$ cat src/rtl/arbitro_destino.sv
// Two-VC to two-destination arbiter: VC0 has priority, with a bounded starvation
// counter that hands one grant to VC1 after STARVE_MAX consecutive VC0 wins.
module arbitro_destino #(
    parameter int STARVE_MAX = 4
) (
    input  logic       clk,
    input  logic       reset_L,
    input  logic       enable,
    input  logic [5:0] vc0_data,
    input  logic       vc0_empty,
    input  logic [5:0] vc1_data,
    input  logic       vc1_empty,
    input  logic       d0_almost_full,
    input  logic       d1_almost_full,
    output logic       pop_vc0,
    output logic       pop_vc1,
    output logic       push_d0,
    output logic       push_d1,
    output logic [5:0] data_d0,
    output logic [5:0] data_d1,
    output logic [3:0] grant_vc1_cnt
);

    localparam logic [3:0] CNT_MAX = 4'(STARVE_MAX);

    logic       w_vc0_elig;
    logic       w_vc1_elig;
    logic       w_vc0_dst_af;
    logic       w_vc1_dst_af;
    logic       w_pick_vc1;
    logic [5:0] w_word;
    logic       w_pop;

    logic       r_push_d0;
    logic       r_push_d1;
    logic [5:0] r_data_d0;
    logic [5:0] r_data_d1;
    logic [3:0] r_cnt;

    assign w_vc0_dst_af = vc0_data[4] ? d1_almost_full : d0_almost_full;
    assign w_vc1_dst_af = vc1_data[4] ? d1_almost_full : d0_almost_full;

    // reset_L is folded in so the pop strobes drop immediately on reset assertion
    assign w_vc0_elig = reset_L & enable & ~vc0_empty & ~w_vc0_dst_af;
    assign w_vc1_elig = reset_L & enable & ~vc1_empty & ~w_vc1_dst_af;

    assign w_pick_vc1 = w_vc1_elig & (~w_vc0_elig | (r_cnt == CNT_MAX));

    assign pop_vc1 = w_pick_vc1;
    assign pop_vc0 = w_vc0_elig & ~w_pick_vc1;
    assign w_pop   = pop_vc0 | pop_vc1;
    assign w_word  = pop_vc1 ? vc1_data : vc0_data;

    always_ff @(posedge clk or negedge reset_L) begin
        if (!reset_L) begin
            r_push_d0 <= 1'b0;
            r_push_d1 <= 1'b0;
            r_data_d0 <= 6'b0;
            r_data_d1 <= 6'b0;
        end else begin
            r_push_d0 <= w_pop & ~w_word[4];
            r_push_d1 <= w_pop &  w_word[4];
            if (w_pop & ~w_word[4]) r_data_d0 <= w_word;
            if (w_pop &  w_word[4]) r_data_d1 <= w_word;
        end
    end

    // Counts only VC0 wins that actually denied an eligible VC1
    always_ff @(posedge clk or negedge reset_L) begin
        if (!reset_L) begin
            r_cnt <= 4'd0;
        end else if (pop_vc1) begin
            r_cnt <= 4'd0;
        end else if (pop_vc0) begin
            if (!w_vc1_elig)
                r_cnt <= 4'd0;
            else if (r_cnt < CNT_MAX)
                r_cnt <= r_cnt + 4'd1;
        end
    end

    assign push_d0       = r_push_d0;
    assign push_d1       = r_push_d1;
    assign data_d0       = r_data_d0;
    assign data_d1       = r_data_d1;
    assign grant_vc1_cnt = r_cnt;

endmodule

$ cat config.mk
export PLATFORM = asap7
export DESIGN_NAME = arbitro_destino
export DESIGN_NICKNAME = d
export VERILOG_FILES = /design/src/rtl/arbitro_destino.sv
export SDC_FILE = /design/constraint.sdc
export NUM_CORES = 1
export LEC_CHECK = 0
export BUFFER_PORTS_ARGS = -buffer_cell BUFx2_ASAP7_75t_R
export CAP_MARGIN = 15
export CORE_AREA = 1 1 8.1 8.3
export CORNER = BC
export CTS_CLUSTER_SIZE = 40
export DETAILED_ROUTE_END_ITERATION = 8
export DIE_AREA = 0 0 9.1 9.3
export GPL_TIMING_DRIVEN = 0
export SYNTH_ARGS = -nofsm -noshare
export SYNTH_HDL_FRONTEND = slang
export SYNTH_SLANG_ARGS = --single-unit
$ cat constraint.sdc
# times in ps, capacitances in fF
create_clock -name clk -period 270 [get_ports clk]
set_clock_uncertainty 20 [all_clocks]
set_input_delay 40.5 -clock clk [delete_from_list [all_inputs] [get_ports clk]]
set_output_delay 40.5 -clock clk [all_outputs]
set_load 1 [all_outputs]
Word-level counts from Yosys, hierarchy flattened
Cells that the tools add are included.

Muxes and demuxes: 7. Bitwise logic cells: 18. Reductions and logical operators: 2. Eq/ne operators: 2. $add $sub $neg: 1. $lt $le $gt $ge: 1.

Operators by type and width (count): $mux W4 (4); $and A1 B1 Y1 (9); $not A1 Y1 (7); $mux W6 (1); $add A4 B1 Y4 const B (1); $eq A4 B3 Y1 const B (1); $lt A4 B3 Y1 const B (1); $ne A3 B2 Y1 const B (1); $mux W1 (2); $or A1 B1 Y1 (2); $reduce_and A2 Y1 (1); $reduce_bool A2 Y1 (1).

Register bits after elaboration: 18.

Longest topological paths before layout
Depth after elaboration: 10. Gate-level depth with buffers: 6. Gate-level depth less buffers: 5.

Worst setup path after synthesis
Ideal clock, no wire load.

Path kind: reg2out. Start: register r_cnt[3], in the netlist grant_vc1_cnt[3]. End: output pop_vc1. Buffers on the path: 1. Cell stages (with the launch flop): 6. Path slack: 49.3 ps. Arrival time: 160.2 ps. Required time: 209.5 ps. Path through: DFFASRHQNx1 -> NAND2x2 -> OR3x2 -> NAND3x1 -> BUFx6f -> AND2x2.

Cells in the longest elaborated chain, start to end: 3.

Ends and longest elaborated chain: start: declaration (RTL line 38) `logic [3:0] r_cnt;`; start signal: assignment (RTL line 78) `r_cnt <= r_cnt + 4'd1;`; $eq A4 B3 Y1 (RTL line 47) `assign w_pick_vc1 = w_vc1_elig & (~w_vc0_elig | (r_cnt == CNT_MAX));`; $or A1 B1 Y1 (RTL line 47); $and A1 B1 Y1 (RTL line 47); end: declaration (RTL line 16) `output logic pop_vc1,`.

No other way between the ends.

Worst setup path in the final report
Start: register r_cnt[1], in the netlist grant_vc1_cnt[1]. End: output pop_vc0.

Cells in the longest elaborated chain, start to end: 5.

Ends and longest elaborated chain: $eq A4 B3 Y1 (RTL line 47); $or A1 B1 Y1 (RTL line 47); $and A1 B1 Y1 (RTL line 47); $not A1 Y1 (RTL line 50) `assign pop_vc0 = w_vc0_elig & ~w_pick_vc1;`; $and A1 B1 Y1 (RTL line 50); end: declaration (RTL line 15) `output logic pop_vc0,`.

No other way between the ends.

==> summary.md <==
| Metric | Value |
|---|---|
| Outcome | finished clean |
| Number of cells produced by synthesis | 122 |
| Peak supply drop | 2.69 mV |
| CTS clock-pin slew for the worst setup and hold paths | 24 ps |
| Total number of yosys warnings | 1 |
| Biggest fanout along the worst timing path | 10 |
| First-pass GRT wire length | 593 microns |
| Mapped cell area | 16.9 sq um |
| Floorplan die area | 84.6 sq um |
| Unrepaired setup endpoints after global routing | no |
| Initial detailed-routing violation count | 31 |
| Clock tree from TritonCTS | done |
| Congestion Overflow GR | 0 |
| Cell types with the largest area share after synthesis | DFFASRHQNx1_ASAP7_75t_R, AO221x2_ASAP7_75t_R, OA21x2_ASAP7_75t_R, AND2x2_ASAP7_75t_R, INVx1_ASAP7_75t_R |
| Cts bufs inserted | 3 |
| Max-slew violation count | 0 |
| Tightest hold margin | 6.63 ps |
| Cell type of the slowest stage on the worst timing path | DFFASRHQNx1_ASAP7_75t_R |
| Maximum number of pins on one net before global-route repair | 19 |
| Part of the Yosys area used for sequential elements | 0.403 |
| Setup TNS | 0 ps |
| Number of detailed-route iterations in the first pass | 2 |
| Syn Area/Cell | 0.139 sq um |
| Sinks on the clock net | 18 |
| Relative area change from synthesis to final layout | 36.9% |
| Instance area after placement | 22.0 sq um |
| Core region area | 49.7 sq um |
| X dimension of the die | 9.10 microns |
| Routed vias | 1,382 |
| Fraction of final layout cells sized beyond drive strength 1 | 0.519 |
| Number of port buffers | 38 |
| Number of fillers in the final layout | 269 |
| Cell type contributing the most total cell area after synthesis | DFFASRHQNx1_ASAP7_75t_R |
| Number of synthesized register bits | 18 |
| Die height | 9.30 microns |
| Worst min-delay path category | in -> async |
| Mean routed wirelength per cell | 1.51 microns |
| Critical path data required time | 210 ps |
| Peak clock frequency supported by timing | 3800 MHz |
| Average via count per standard cell | 5.73 |
| Final period util | 0.974 |
| Most frequent cell on the critical path | OR3x2_ASAP7_75t_R |
| Fraction of registers with async set/reset | 1.00 |
| Power Density | 11,900 nW/um^2 |
| Max cap viols | 0 |
| Clock period minus worst slack | 263 ps |
| Nets | 209 |
| Crit path kind | reg -> out |
| Sort of element at the start of the critical path | flop |
| Fraction of post-synthesis cell area in the top cell type by area | 0.403 |
| Count of pins on the block boundary | 39 |
| Routability-driven placement congestion ratio | 0.492 |
| PnR worst setup slack | 6.97 ps |
| Final Hold Violating Endpoints | 0 |
| # H-tree levels | 1 |
| DP Worst Slack | 2.32 ps |
| Worst slew margin relative to its limit | 0.820 |
| Count of antenna diodes in the layout | 0 |
| ANT nets after route | 0 |
| Initial standard-cell utilization of the core | 0.341 |
| Post-synth top flop | DFFASRHQNx1_ASAP7_75t_R |
| Cell Chain, Critical Path | NAND2x2 > OR3x2 > OR3x2 > BUFx6f > AND2x2 > BUFx2 |
| Delay of the slowest cell on the worst path | 53 ps |
| Reported leakage power | 0.0122 uW |
| Post-route cell area | 23.2 sq um |
| Category of the worst setup path capture point | output port |
| Worst Max-Slew Pin Slew | 57.7 ps |
| Placed wire-length estimate after detailed placement | 285 microns |
| Overall power after layout | 275 uW |
| Final number of setup-violating endpoints | 0 |
| DRC violations left | 0 |
| Rows | 26 |
| Overall track demand over capacity in global routing | 0.0556 |
| Clock Tree Buf Depth | 2 |
| Insertion delay to the later sink of the worst-skew pair | 34 ps |
| Clock tree root buffer cell | BUFx2_ASAP7_75t_R |
| Via count of the first global-routing pass | 1,244 |
| Detailed Route WL | 363 microns |
| Cell variety after synth | 21 |
| Arrival time worst endpoint | 203 ps |
## logic make-up after synthesis
kind of cell,count (synthesis),synth area share
AOI/OAI and AO/OA,41,0.309
buffers and inverters,26,0.0810
DFF,18,0.403
and+or+nand+nor,34,0.185
xor gates and xnor gates,2,0.0189
other,1,0.00258
## critical path, delay by kind of cell, from the launching register on
family        cells  cell delay [ps]
flops             1               53
simple gates      4               85
buf+inv           2               30
## cells in the mapped netlist, types with 3 or more instances
master / n
INVx1_ASAP7_75t_R: 23
DFFASRHQNx1_ASAP7_75t_R: 18
OA21x2_ASAP7_75t_R: 15
AND2x2_ASAP7_75t_R: 12
AO221x2_ASAP7_75t_R: 10
AND3x1_ASAP7_75t_R: 9
AO221x1_ASAP7_75t_R: 5
NOR2x1_ASAP7_75t_R: 4
AO21x1_ASAP7_75t_R: 3
AOI22x1_ASAP7_75t_R: 3
NAND2x1_ASAP7_75t_R: 3
OAI22x1_ASAP7_75t_R: 3
## what timing repair did
item,CTS,global route
setup endpoints to repair,2,2
pin swaps,1,2
resized for setup,1,0
endpoints found under the hold margin,18,0
hold buffers,1,0
setup buffers,3,4
## flip-flops by register name, indices dropped and copies added (netlist names)
name,count
data_d0,6
data_d1,6
grant_vc1_cnt,4
push_d0,1
push_d1,1
## cell type report
cell class                 count  area (sq um)  area share
buffer                         2         0.292      0.0126
clock buffer                   4         0.394      0.0170
inverter                      24          1.08      0.0466
multi-input combinational     77          8.82       0.381
sequential                    18          6.82       0.295
tap                           52          1.52      0.0655
tie                           18         0.787      0.0340
timing repair buffer          46          3.46       0.149
## routing by layer
layer	vias to the layer above	wire, microns	global-route usage
M4	20	46	0.0236
M5	0	15	0.0230
M2	723	142	0.129
M6	0	0	0
M7	-	0	0
M3	96	158	0.0984
M1	543	-	-
## layout by cell type, fill, tap and decap left out
cell type	instances
BUFx2_ASAP7_75t_R	42
BUFx3_ASAP7_75t_R	7
BUFx6f_ASAP7_75t_R	2
OR3x2_ASAP7_75t_R	2
AOI22x1_ASAP7_75t_R	3
AND3x1_ASAP7_75t_R	9
NAND3x2_ASAP7_75t_R	1
XNOR2x2_ASAP7_75t_R	2
NAND2x1_ASAP7_75t_R	3
DFFASRHQNx1_ASAP7_75t_R	18
NAND2x2_ASAP7_75t_R	1
BUFx8_ASAP7_75t_R	1
AO221x1_ASAP7_75t_R	5
NOR2x1_ASAP7_75t_R	4
AO221x2_ASAP7_75t_R	10
AND2x2_ASAP7_75t_R	12
OR2x2_ASAP7_75t_R	2
INVx3_ASAP7_75t_R	1
INVx1_ASAP7_75t_R	23
TIEHIx1_ASAP7_75t_R	18
OAI22x1_ASAP7_75t_R	3
OA21x2_ASAP7_75t_R	15
AO21x1_ASAP7_75t_R	3
AOI21x1_ASAP7_75t_R	2
## where the power goes
part           switching (uW)  internal [uW]
clock network            31.6           31.7
logic                    44.3           61.6
registers                4.89            101
## path summary, 6_finish.rpt
kind	startpoint	to	slack (ps)	cells past startpoint
min in group clk	data_d1[4]$_DFFE_PN0P_	data_d1[4]$_DFFE_PN0P_	18	1
max in group asynchronous	reset_L	data_d1[1]$_DFFE_PN0P_	208	2
max	grant_vc1_cnt[1]$_DFFE_PN0P_	pop_vc0	7	6
min	reset_L	grant_vc1_cnt[2]$_DFFE_PN0P_	7	2
max reg2reg	grant_vc1_cnt[1]$_DFFE_PN0P_	data_d1[0]$_DFFE_PN0P_	48	6
min reg2reg	data_d1[4]$_DFFE_PN0P_	data_d1[4]$_DFFE_PN0P_	18	1
## metrics by stage
step / instances / utilization
global placement: 229 / 0.442
CTS: 237 / 0.459
floorplan: 139 / -
detailed placement: 229 / 0.442
global route: 241 / 0.467
finish: 241 / 0.467
No activity file was read; power rests on OpenSTA's default activity.
